File: config.mk
export PLATFORM = asap7
export DESIGN_NAME = vram_arbiter
export DESIGN_NICKNAME = d
export VERILOG_FILES = /design/src/rtl/vram_arbiter.sv
export SDC_FILE = /design/constraint.sdc
export NUM_CORES = 1
export LEC_CHECK = 0
export BUFFER_PORTS_ARGS = -buffer_cell BUFx2_ASAP7_75t_R
export CORE_MARGIN = 1.2
export CORE_UTILIZATION = 50
export CORNER = BC
export DETAILED_ROUTE_END_ITERATION = 7
export GPL_ROUTABILITY_DRIVEN = 1
export GPL_TIMING_DRIVEN = 0
export PLACE_DENSITY = 0.78
export SYNTH_ARGS = -nofsm -noshare
export SYNTH_HDL_FRONTEND = slang
export SYNTH_SLANG_ARGS = --single-unit
export TNS_END_PERCENT = 5
File: constraint.sdc
# times in ps, capacitances in fF
create_clock -name clk -period 180 [get_ports clk]
set_clock_uncertainty 15 [all_clocks]
set_input_delay 27 -clock clk [delete_from_list [all_inputs] [get_ports clk]]
set_output_delay 27 -clock clk [all_outputs]
set_load 0.5 [all_outputs]
File: src/rtl/vram_arbiter.sv
// VDU character RAM arbiter: video fetches take priority over Z180 CPU accesses.
// Each access holds the SRAM for RAM_CYCLES clocks; accesses are separated by at least one idle cycle.
module vram_arbiter #(
  parameter int unsigned ADDR_W     = 11,
  parameter int unsigned DATA_W     = 8,
  parameter int unsigned RAM_CYCLES = 2
) (
  input  logic              clk,
  input  logic              rst,
  input  logic              vid_req,
  input  logic [ADDR_W-1:0] vid_addr,
  output logic [DATA_W-1:0] vid_data,
  output logic              vid_valid,
  output logic              vid_ovr,
  input  logic              cpu_req,
  input  logic              cpu_we,
  input  logic [ADDR_W-1:0] cpu_addr,
  input  logic [DATA_W-1:0] cpu_wdata,
  output logic [DATA_W-1:0] cpu_rdata,
  output logic              cpu_ack,
  output logic              cpu_wait,
  output logic [ADDR_W-1:0] ram_addr,
  output logic [DATA_W-1:0] ram_din,
  input  logic [DATA_W-1:0] ram_dout,
  output logic              ram_oe,
  output logic              ram_we
);

  typedef enum logic [1:0] {IDLE, VID, CPU} state_t;

  localparam logic [1:0] CNT_LAST = 2'(RAM_CYCLES);

  state_t            state_q, state_d;
  logic [1:0]        cnt_q, cnt_d;
  logic              vid_pend_q, vid_pend_d;
  logic [ADDR_W-1:0] vid_addr_q, vid_addr_d;
  logic              vid_ovr_q, vid_ovr_d;
  logic              armed_q, armed_d;
  logic [ADDR_W-1:0] cpu_addr_q, cpu_addr_d;
  logic [DATA_W-1:0] cpu_wdata_q, cpu_wdata_d;
  logic              cpu_we_q, cpu_we_d;
  logic [DATA_W-1:0] vid_data_q, vid_data_d;
  logic              vid_valid_q, vid_valid_d;
  logic [DATA_W-1:0] cpu_rdata_q, cpu_rdata_d;
  logic              cpu_ack_q, cpu_ack_d;
  logic [ADDR_W-1:0] ram_addr_q, ram_addr_d;
  logic [DATA_W-1:0] ram_din_q, ram_din_d;
  logic              ram_oe_q, ram_oe_d;
  logic              ram_we_q, ram_we_d;

  always_comb begin
    state_d     = state_q;
    cnt_d       = cnt_q;
    vid_pend_d  = vid_pend_q;
    vid_addr_d  = vid_addr_q;
    vid_ovr_d   = vid_ovr_q;
    armed_d     = armed_q;
    cpu_addr_d  = cpu_addr_q;
    cpu_wdata_d = cpu_wdata_q;
    cpu_we_d    = cpu_we_q;
    vid_data_d  = vid_data_q;
    vid_valid_d = 1'b0;
    cpu_rdata_d = cpu_rdata_q;
    cpu_ack_d   = 1'b0;
    ram_addr_d  = ram_addr_q;
    ram_din_d   = ram_din_q;
    ram_oe_d    = 1'b0;
    ram_we_d    = 1'b0;

    case (state_q)
      IDLE: begin
        if (vid_pend_q | vid_req) begin
          state_d = VID;
          cnt_d   = 2'd1;
        end else if (cpu_req & armed_q) begin
          state_d     = CPU;
          cnt_d       = 2'd1;
          cpu_addr_d  = cpu_addr;
          cpu_wdata_d = cpu_wdata;
          cpu_we_d    = cpu_we;
        end
      end
      VID: begin
        if (cnt_q == CNT_LAST) begin
          vid_data_d  = ram_dout;
          vid_valid_d = 1'b1;
          vid_pend_d  = 1'b0;
          state_d     = IDLE;
          cnt_d       = '0;
        end else begin
          cnt_d = cnt_q + 2'd1;
        end
      end
      CPU: begin
        if (cnt_q == CNT_LAST) begin
          if (!cpu_we_q) cpu_rdata_d = ram_dout;
          cpu_ack_d = 1'b1;
          // armed drops at completion (not at entry) so WAIT stays asserted for the whole access
          armed_d   = 1'b0;
          state_d   = IDLE;
          cnt_d     = '0;
        end else begin
          cnt_d = cnt_q + 2'd1;
        end
      end
      default: begin
        state_d = IDLE;
        cnt_d   = '0;
      end
    endcase

    // A request landing on the completing cycle stays pending for the next fetch
    if (vid_req) begin
      vid_pend_d = 1'b1;
      vid_addr_d = vid_addr;
      if (vid_pend_q) vid_ovr_d = 1'b1;
    end
    if (!cpu_req) armed_d = 1'b1;

    case (state_d)
      VID: begin
        ram_oe_d = 1'b1;
        if (state_q != VID) ram_addr_d = vid_addr_d;
      end
      CPU: begin
        ram_addr_d = cpu_addr_d;
        ram_oe_d   = ~cpu_we_d;
        ram_we_d   = cpu_we_d & (cnt_d >= 2'd2);
        if (cpu_we_d) ram_din_d = cpu_wdata_d;
      end
      default: ;
    endcase
  end

  always_ff @(posedge clk) begin
    if (rst) begin
      state_q     <= IDLE;
      cnt_q       <= '0;
      vid_pend_q  <= 1'b0;
      vid_addr_q  <= '0;
      vid_ovr_q   <= 1'b0;
      armed_q     <= 1'b1;
      cpu_addr_q  <= '0;
      cpu_wdata_q <= '0;
      cpu_we_q    <= 1'b0;
      vid_data_q  <= '0;
      vid_valid_q <= 1'b0;
      cpu_rdata_q <= '0;
      cpu_ack_q   <= 1'b0;
      ram_addr_q  <= '0;
      ram_din_q   <= '0;
      ram_oe_q    <= 1'b0;
      ram_we_q    <= 1'b0;
    end else begin
      state_q     <= state_d;
      cnt_q       <= cnt_d;
      vid_pend_q  <= vid_pend_d;
      vid_addr_q  <= vid_addr_d;
      vid_ovr_q   <= vid_ovr_d;
      armed_q     <= armed_d;
      cpu_addr_q  <= cpu_addr_d;
      cpu_wdata_q <= cpu_wdata_d;
      cpu_we_q    <= cpu_we_d;
      vid_data_q  <= vid_data_d;
      vid_valid_q <= vid_valid_d;
      cpu_rdata_q <= cpu_rdata_d;
      cpu_ack_q   <= cpu_ack_d;
      ram_addr_q  <= ram_addr_d;
      ram_din_q   <= ram_din_d;
      ram_oe_q    <= ram_oe_d;
      ram_we_q    <= ram_we_d;
    end
  end

  assign vid_data  = vid_data_q;
  assign vid_valid = vid_valid_q;
  assign vid_ovr   = vid_ovr_q;
  assign cpu_rdata = cpu_rdata_q;
  assign cpu_ack   = cpu_ack_q;
  assign cpu_wait  = cpu_req & armed_q & ~cpu_ack_q;
  assign ram_addr  = ram_addr_q;
  assign ram_din   = ram_din_q;
  assign ram_oe    = ram_oe_q;
  assign ram_we    = ram_we_q;

endmodule
---- After elaboration in Yosys (flattened, before gate mapping) ----
Index checks and enable logic that the tools add are counted.
W data, S select, Z words.
word-level totals
  flip-flop bits (word level) ............. 77
  input bits .............................. 43
  word-level logic and storage cells ...... 78
cells by class
  $add $sub $neg .......................... 1
  magnitude comparators ................... 1
  eq/ne operators ......................... 7
  mux-type cells .......................... 25
  bitwise operators ....................... 11
  reduce and logical (&&, ||, !) cells .... 16
operator list
  operator               count
  $mux W11               5
  $mux W8                3
  $pmux W11 S2           1
  $mux W2                6
  $reduce_and A2 Y1      6
  $reduce_or A2 Y1       5
  $pmux W2 S2            2
  $mux W1                7
  $not A1 Y1             7
  $eq A2 B2 Y1 const B   3
  $reduce_bool A2 Y1     3
  $eq A2 B1 Y1 const B   2
  $and A1 B1 Y1          3
  $reduce_and A3 Y1      1
  $add A2 B1 Y2 const B  1
  $ge A2 B2 Y1 const B   1
  $logic_not A2 Y1       1
  $ne A2 B1 Y1 const B   1
  $ne A2 B2 Y1 const B   1
  $pmux W1 S2            1
  $or A1 B1 Y1           1

---- Logic depth before layout (Yosys ltp) ----
Gate-level depths: netlist (run 1).
  depth in word-level cells ............... 7
  depth in mapped cells ................... 8

---- Worst setup path before layout (run 1) ----
OpenSTA, ideal clock, no wires.
  path type ............................... register -> register
  start ................................... reg state_q[1]
  end ..................................... reg cpu_addr_q[3]
  setup time .............................. 15.0 ps
  arrival ................................. 175.6 ps
  path slack .............................. -25.7 ps
  stages on the path, launching flop included .. 8
  buffers on the path ..................... 3
  clock period less this slack ............ 205.7 ps
  cell sequence ........................... DFFHQNx1 > BUFx6f > AND2x4 > AND5x2 > BUFx3 > BUFx2 > AO21x1 > AND2x2
on the way
  longest elaborated chain between the ends .. 2
RTL lines
  what                    RTL line  source
  start, declared         33        state_t state_q, state_d;
  start signal, assigned  155       state_q <= state_d;
  $logic_not A2 Y1        70        case (state_q)
  $mux W11                70
  end signal, assigned    161       cpu_addr_q <= cpu_addr_d;
  end, declared           39        logic [ADDR_W-1:0] cpu_addr_q, cpu_addr_d;
No other way between the ends.
A chain may end at the register's enable or synchronous reset.

---- Worst setup path after layout (run 1) ----
  start ................................... reg state_q[1]
  end ..................................... reg ram_din_q[1] (netlist: ram_din[1])
on the way
  longest elaborated chain between the ends .. 5
RTL lines
  what                                                                 RTL line  source
  $eq A2 B2 Y1, or another cell as far along                           70
  $reduce_or A2 Y1 (no source line) / $mux W2 (equally long branches)  --
  $pmux W2 S2                                                          70
  $eq A2 B2 Y1                                                         120       case (state_d)
  $reduce_and A2 Y1 (no source line)                                   --
  end signal, assigned                                                 169       ram_din_q <= ram_din_d;
  end, declared                                                        47        logic [DATA_W-1:0] ram_din_q, ram_din_d;
Several ways; a longest one is shown, not always the timed one.

==> results.sh, run 1 <==
export IMPL_slew_headroom_pct=85.2
export IMPL_via_count=4118
export IMPL_drive_gt1_share_pct=52.5
export IMPL_io_pins=84
export IMPL_start_util_pct=51.0
export IMPL_synth_area_leaders="DFFHQNx1, OA211x2, NAND2x1, NOR2x1, AO21x1"
export IMPL_holdWs_ps=2.37
export IMPL_cp_required_ps=199
export IMPL_avgSynthCellArea_sq_um=0.130
export IMPL_slew_viol_final=0
export IMPL_fin_setup_tns_ps=-689
export IMPL_io_buffers=81
export IMPL_synthCells=396
export IMPL_viasPerCell=6.29
export IMPL_grt_pass1_vias=3946
export IMPL_final_area_sq_um=68.6
export IMPL_numCtsBuffers=9
export IMPL_hold_path_class="input pin to register"
export IMPL_clockBufferDepth=2
export IMPL_setup_slack_ps=-23.6
export IMPL_synth_cell_area_sq_um=51.4
export IMPL_p_leak_nw=45.9
export IMPL_status="complete, but fails checks"
export IMPL_grt_pass1_wl_um=1820
export IMPL_htreeDepth=3
export IMPL_dieWidth_um=12.5
export IMPL_synth_most_common_cell="DFFHQNx1"
export IMPL_worst_slew_pin_transition_ps=47.5
export IMPL_drc=0
export IMPL_path_cells="BUFx6f -> INVx2 -> OA211x2 -> BUFx6f -> AO22x1 -> OA211x2 -> AOI211x1"
export IMPL_cts_tree="done"
export IMPL_place_hpwl_um=765
export IMPL_dieArea_sq_um=157
export IMPL_cp_start_kind="register"
export IMPL_period_minus_slack_ps=204
export IMPL_core_area_sq_um=101
export IMPL_wl_per_cell_um=1.74
export IMPL_synth_seq_area_share_pct=43.7
export IMPL_overflow=0
export IMPL_period_share_pct=113
export IMPL_max_cap_violations=0
export IMPL_ys_types=33
export IMPL_synth_top_cell_by_area="DFFHQNx1"
export IMPL_powerDensity_nw_per_um2=19900
export IMPL_critPathKind="register to register"
export IMPL_grt_start_max_net_pins=13
export IMPL_slowest_delay_ps=42
export IMPL_synthTopCellsByCount="DFFHQNx1, INVx1, NAND2x1"
export IMPL_critical_path_top_delay_family="compound AO/OA/AOI/OAI gates"
export IMPL_yosysWarnings=1
export IMPL_fp_dieH_um=12.5
export IMPL_ys_seq_elements=77
export IMPL_antennaDiodeCount=0
export IMPL_path_clk_slew_ps=27
export IMPL_synthArstFlopShare_pct=0
export IMPL_fmax_mhz=4910
export IMPL_crit_slowest_cell="DFFHQNx1"
export IMPL_rsz0062_at_grt="yes"
export IMPL_cp_max_fo=6
export IMPL_cts_sinks=77
export IMPL_worst_skew_pair_late_latency_ps=47
export IMPL_finalSetupViolCount=40
export IMPL_vdd_ir_drop_max_v=0.00678
export IMPL_seqCellArea_sq_um=22.5
export IMPL_place_area_sq_um=59.8
export IMPL_multi_input_area_sq_um=24.1
export IMPL_num_rows=37
export IMPL_drt_wl_total_um=1140
export IMPL_cp_arrival_ps=223
export IMPL_place_congestion=0.539
export IMPL_fillCellCount=489
export IMPL_area_delta_synth_final_pct=33.3
export IMPL_syn_num_nets=439
export IMPL_ys_flop_type="DFFHQNx1"
export IMPL_firstDrtPassIters=3
export IMPL_critical_path_buf_inv_count=3
export IMPL_worst_setup_path_end_kind="register"
export IMPL_netlist_area_leader_share_pct=43.7
export IMPL_violations="setup timing"
export IMPL_drt_iter0_markers=79
export IMPL_grt_usage_pct=8.75
export IMPL_ctsRootBufferMaster="BUFx2"
export IMPL_final_nets=619
export IMPL_finalHoldViolCount=0
export IMPL_place_ws_ps=-26.0
export IMPL_final_antenna_net_count=0
placed cells by master, fill, tap and decap left out:
cell | Yosys | layout
BUFx12f | 1 | 3
AO32x1 | 1 | 1
OR3x1 | 11 | 11
INVx5 | 0 | 1
BUFx2 | 19 | 177
AND2x2 | 26 | 26
BUFx12 | 0 | 1
BUFx3 | 7 | 17
DFFHQNx1 | 77 | 77
AO21x2 | 1 | 1
OR4x1 | 2 | 2
OR5x1 | 1 | 1
NAND2x2 | 2 | 2
OR2x2 | 6 | 6
NOR2x1 | 32 | 32
NAND2x1 | 34 | 34
OA211x2 | 27 | 27
OAI21x1 | 1 | 1
AND2x4 | 1 | 1
INVx3 | 0 | 1
AOI21x1 | 7 | 7
AND4x1 | 7 | 7
AND3x1 | 8 | 8
AO211x2 | 1 | 1
AO22x2 | 1 | 1
XOR2x2 | 1 | 1
INVx1 | 53 | 52
AOI211x1 | 10 | 10
INVx2 | 2 | 3
AO21x1 | 27 | 27
AO31x2 | 1 | 1
AND5x2 | 1 | 1
BUFx6f | 2 | 10
AO22x1 | 4 | 5
BUFx4f | 0 | 3
OA21x2 | 21 | 21
AO221x1 | 1 | 1
kinds of logic after synthesis:
kind of cell,Yosys count,synth area share (%)
buf+inv,84,9.69
compound gates,103,23.0
xor+xnor,1,0.312
simple gates,131,23.3
flops,77,43.7
worst min-delay path: cells and delay by family:
kind	cells	cell delay (ps)
AO/OA/AOI/OAI	1	14
buffers and inverters	2	24
AND/OR/NAND/NOR	1	13
power by group:
part           switching, W  internal (W)  total, W
clock              0.000225      0.000152  0.000378
combinational      0.000130      0.000160  0.000291
sequential        0.0000142      0.000684  0.000698
total              0.000370      0.000997   0.00137
worst paths after layout:
check,start,to,slack (ps),depth (start not counted)
min reg2reg,cpu_addr_q[1],ram_addr[1],26,1
max,state_q[1],ram_din[1],-24,7
min,cpu_addr[0],cpu_addr_q[0],2,4
max reg2reg,state_q[1],ram_din[1],-24,7
state kept, by name, summed over array words and instances, names as in the netlist, 2 cells and up:
signal,count
ram_din,8
cpu_wdata_q,8
cpu_addr_q,11
ram_addr,11
vid_addr_q,11
cnt_q,2
cpu_rdata,8
vid_data,8
state_q,2
area by class of cell:
class / count / share of cell area (%)
plain buffers: 29 / 4.74
inverters: 55 / 3.57
clock buffers: 14 / 1.85
clock inverters: 2 / 0.255
flip-flops and latches: 77 / 32.7
repair buffers: 168 / 18.5
multi-input cells: 236 / 35.2
well taps: 74 / 3.15
metal layers:
| metal | routed length (um) | GRT usage, % | up-vias |
|---|---|---|---|
| M1 | - | - | 1664 |
| M2 | 434 | 18.6 | 2175 |
| M3 | 548 | 17.4 | 222 |
| M4 | 95 | 2.57 | 57 |
| M5 | 59 | 4.20 | 0 |
| M6 | 0 | 0 | 0 |
| M7 | 0 | 0 | - |
per-stage QoR:
stage	cells	util, %	power (W)
6_report	655	68.0	0.00137
5_1_grt	655	68.0	0.00141
4_1_cts	646	67.1	0.00137
3_5_place_dp	551	59.2	0.000963
3_3_place_gp	551	59.2	0.000961
2_1_floorplan	396	-	0.000902
repair_timing:
item,in CTS,in global routing
setup endpoints to repair,58,45
gates resized for setup,12,4
setup buffers,12,2
pin swaps,9,2
hold buffers,66,7
gates cloned,1,0
hold endpoints to repair,64,7
(Power assumes the default switching activity.)
==> inputs of run 2 (changes only) <==
Settings changed: ABC_AREA set to 1.
==> results.sh, run 2 <==
export IMPL_synthTopCellsByCount="DFFHQNx1, INVx1, AO21x1"
export IMPL_status="complete, but fails checks"
export IMPL_place_congestion=0.549
export IMPL_drt_m2_wl_um=425
export IMPL_io_buffers=82
export IMPL_slew_headroom_pct=83.9
export IMPL_synth_top_cell_by_area="DFFHQNx1"
export IMPL_area_delta_synth_final_pct=31.0
export IMPL_viasPerCell=6.19
export IMPL_slowest_delay_ps=46
export IMPL_crit_start="state_q[1]"
export IMPL_p_total_w=0.00140
export IMPL_multi_input_area_sq_um=25.6
export IMPL_path_clk_slew_ps=26
export IMPL_place_hpwl_um=781
export IMPL_fin_setup_tns_ps=-347
export IMPL_synthCells=404
export IMPL_route_m4_wl_um=85
export IMPL_ys_flop_type="DFFHQNx1"
export IMPL_final_antenna_net_count=0
export IMPL_max_cap_violations=0
export IMPL_worst_slew_pin_transition_ps=51.6
export IMPL_worst_skew_pair_late_latency_ps=47
export IMPL_synth_area_leaders="DFFHQNx1, AO21x1, AOI21x1, NAND2x1, NAND3x1"
export IMPL_period_share_pct=110
export IMPL_cp_start_kind="register"
export IMPL_hold_path_class="input pin to register"
export IMPL_cp_required_ps=199
export IMPL_seqCellArea_sq_um=22.5
export IMPL_fmax_mhz=5070
export IMPL_numCtsBuffers=9
export IMPL_cp_arrival_ps=217
export IMPL_grt_pass1_vias=3868
export IMPL_drt_wl_total_um=1070
export IMPL_final_cell_mix="BUFx2, DFFHQNx1, AO21x1, INVx1, NOR2x1"
export IMPL_setup_slack_ps=-17.3
export IMPL_path_cells="BUFx3 -> NAND2x2 -> NOR2x2 -> AOI21x1 -> BUFx6f -> AOI21x1 -> BUFx6f -> NAND2x1 -> AOI21x1"
export IMPL_dieArea_sq_um=159
export IMPL_synthArstFlopShare_pct=0
export IMPL_htreeDepth=3
export IMPL_antennaDiodeCount=0
export IMPL_p_leak_nw=42.0
export IMPL_violations="setup timing"
export IMPL_synth_cell_area_sq_um=52.2
export IMPL_synth_seq_area_share_pct=43.0
export IMPL_fp_dieH_um=12.6
export IMPL_firstDrtPassIters=3
export IMPL_grt_usage_pct=8.34
export IMPL_fillCellCount=513
export IMPL_yosysWarnings=1
export IMPL_vdd_ir_drop_max_v=0.00669
export IMPL_path_common_cell="AOI21x1"
export IMPL_hp_start="cpu_addr[1]"
export IMPL_netlist_area_leader_share_pct=43.0
export IMPL_drt_iter0_markers=84
export IMPL_crit_slowest_cell="DFFHQNx1"
export IMPL_r2r_setup_slack_ps=-17
export IMPL_worst_setup_path_end_kind="register"
export IMPL_clockBufferDepth=2
export IMPL_finalSetupViolCount=36
export IMPL_powerDensity_nw_per_um2=20500
export IMPL_io_pins=84
export IMPL_overflow=0
export IMPL_dieWidth_um=12.6
export IMPL_critPathKind="register to register"
export IMPL_ys_types=19
export IMPL_ys_seq_elements=77
export IMPL_slew_viol_final=0
export IMPL_core_area_sq_um=101
export IMPL_critical_path_buf_inv_count=3
export IMPL_cts_sinks=77
export IMPL_critical_path_top_delay_family="buffers and inverters"
export IMPL_drc=0
export IMPL_rsz0062_at_grt="yes"
export IMPL_via_count=4030
export IMPL_final_nets=617
export IMPL_m3_length_um=514
export IMPL_synth_most_common_cell="DFFHQNx1"
export IMPL_cts_tree="done"
export IMPL_start_util_pct=51.5
export IMPL_finalHoldViolCount=0
export IMPL_syn_num_nets=447
export IMPL_grt_pass1_wl_um=1770
export IMPL_ctsRootBufferMaster="BUFx2"
export IMPL_drive_gt1_share_pct=43.3
export IMPL_period_minus_slack_ps=197
export IMPL_layout_commonest_cell="BUFx2"
export IMPL_cp_max_fo=8
export IMPL_wl_per_cell_um=1.65
export IMPL_avgSynthCellArea_sq_um=0.129
export IMPL_grt_start_max_net_pins=12
export IMPL_num_rows=37
export IMPL_timing_rr_start="state_q[1]"
==> run 2: cell type report <==
type | count | area share (%)
flip-flops and latches | 77 | 32.9
multi-input cells | 245 | 37.4
clock buffers | 13 | 1.68
well taps | 74 | 3.16
clock inverters | 1 | 0.107
repair buffers | 159 | 17.3
inverters | 57 | 3.75
plain buffers | 25 | 3.73
==> run 2: where the power goes <==
group	switching [W]	internal (W)
clock	0.000211	0.000134
combinational	0.000188	0.000159
sequential	0.0000140	0.000693
total	0.000413	0.000986
==> run 2: path summary, 6_finish.rpt <==
kind	end	depth (start not counted)
max reg2reg	ram_din[5]	9
min	cpu_addr_q[1]	5
max	ram_din[5]	9
min reg2reg	ram_din[0]	3
==> run 2: per-stage QoR <==
| stage | worst slack, ps | instance area (sq um) | hold WS (ps) | utilization, % | cells |
|---|---|---|---|---|---|
| after floorplan | -16.4 | 52.4 | 17.6 | - | 404 |
| after global placement | -32.2 | 60.5 | 28.5 | 59.7 | 560 |
| after detailed placement | -31.6 | 60.5 | 28.8 | 59.7 | 560 |
| after CTS | -14.4 | 67.9 | 0.209 | 66.9 | 645 |
| after global routing | -23.7 | 68.4 | 0.389 | 67.4 | 651 |
| final | -17.3 | 68.4 | 2.05 | 67.4 | 651 |
==> run 2: layer usage <==
layer  vias up  part of all wire (%)  global-route usage, %
M7           -                     0                      0
M6           0                     0                      0
M5           0                   4.4                   3.44
M4          52                   7.9                   2.46
M3         206                    48                   16.1
M2        2134                    40                   18.8
M1        1638                     -                      -
==> run 2: kinds of logic after synthesis <==
| group | after synthesis | share of synthesized area, % |
|---|---|---|
| flops | 77 | 43.0 |
| compound gates | 135 | 26.6 |
| simple gates | 110 | 21.6 |
| buf+inv | 82 | 8.77 |
==> run 2: worst reg2reg max path, delay by kind of cell (launching register included) <==
family	cells	stage delay, ps
buf+inv	3	52
simple gates	3	36
compound gates	3	36
flops	1	46
==> run 2: what timing repair did <==
| item | in CTS | in global routing |
|---|---|---|
| hold buffers | 62 | 5 |
| pin swaps | 10 | 0 |
| endpoints found under the hold margin | 66 | 5 |
| setup buffers | 7 | 1 |
| setup endpoints to repair | 60 | 51 |
| cloned | 2 | 0 |
| gates resized for setup | 21 | 4 |
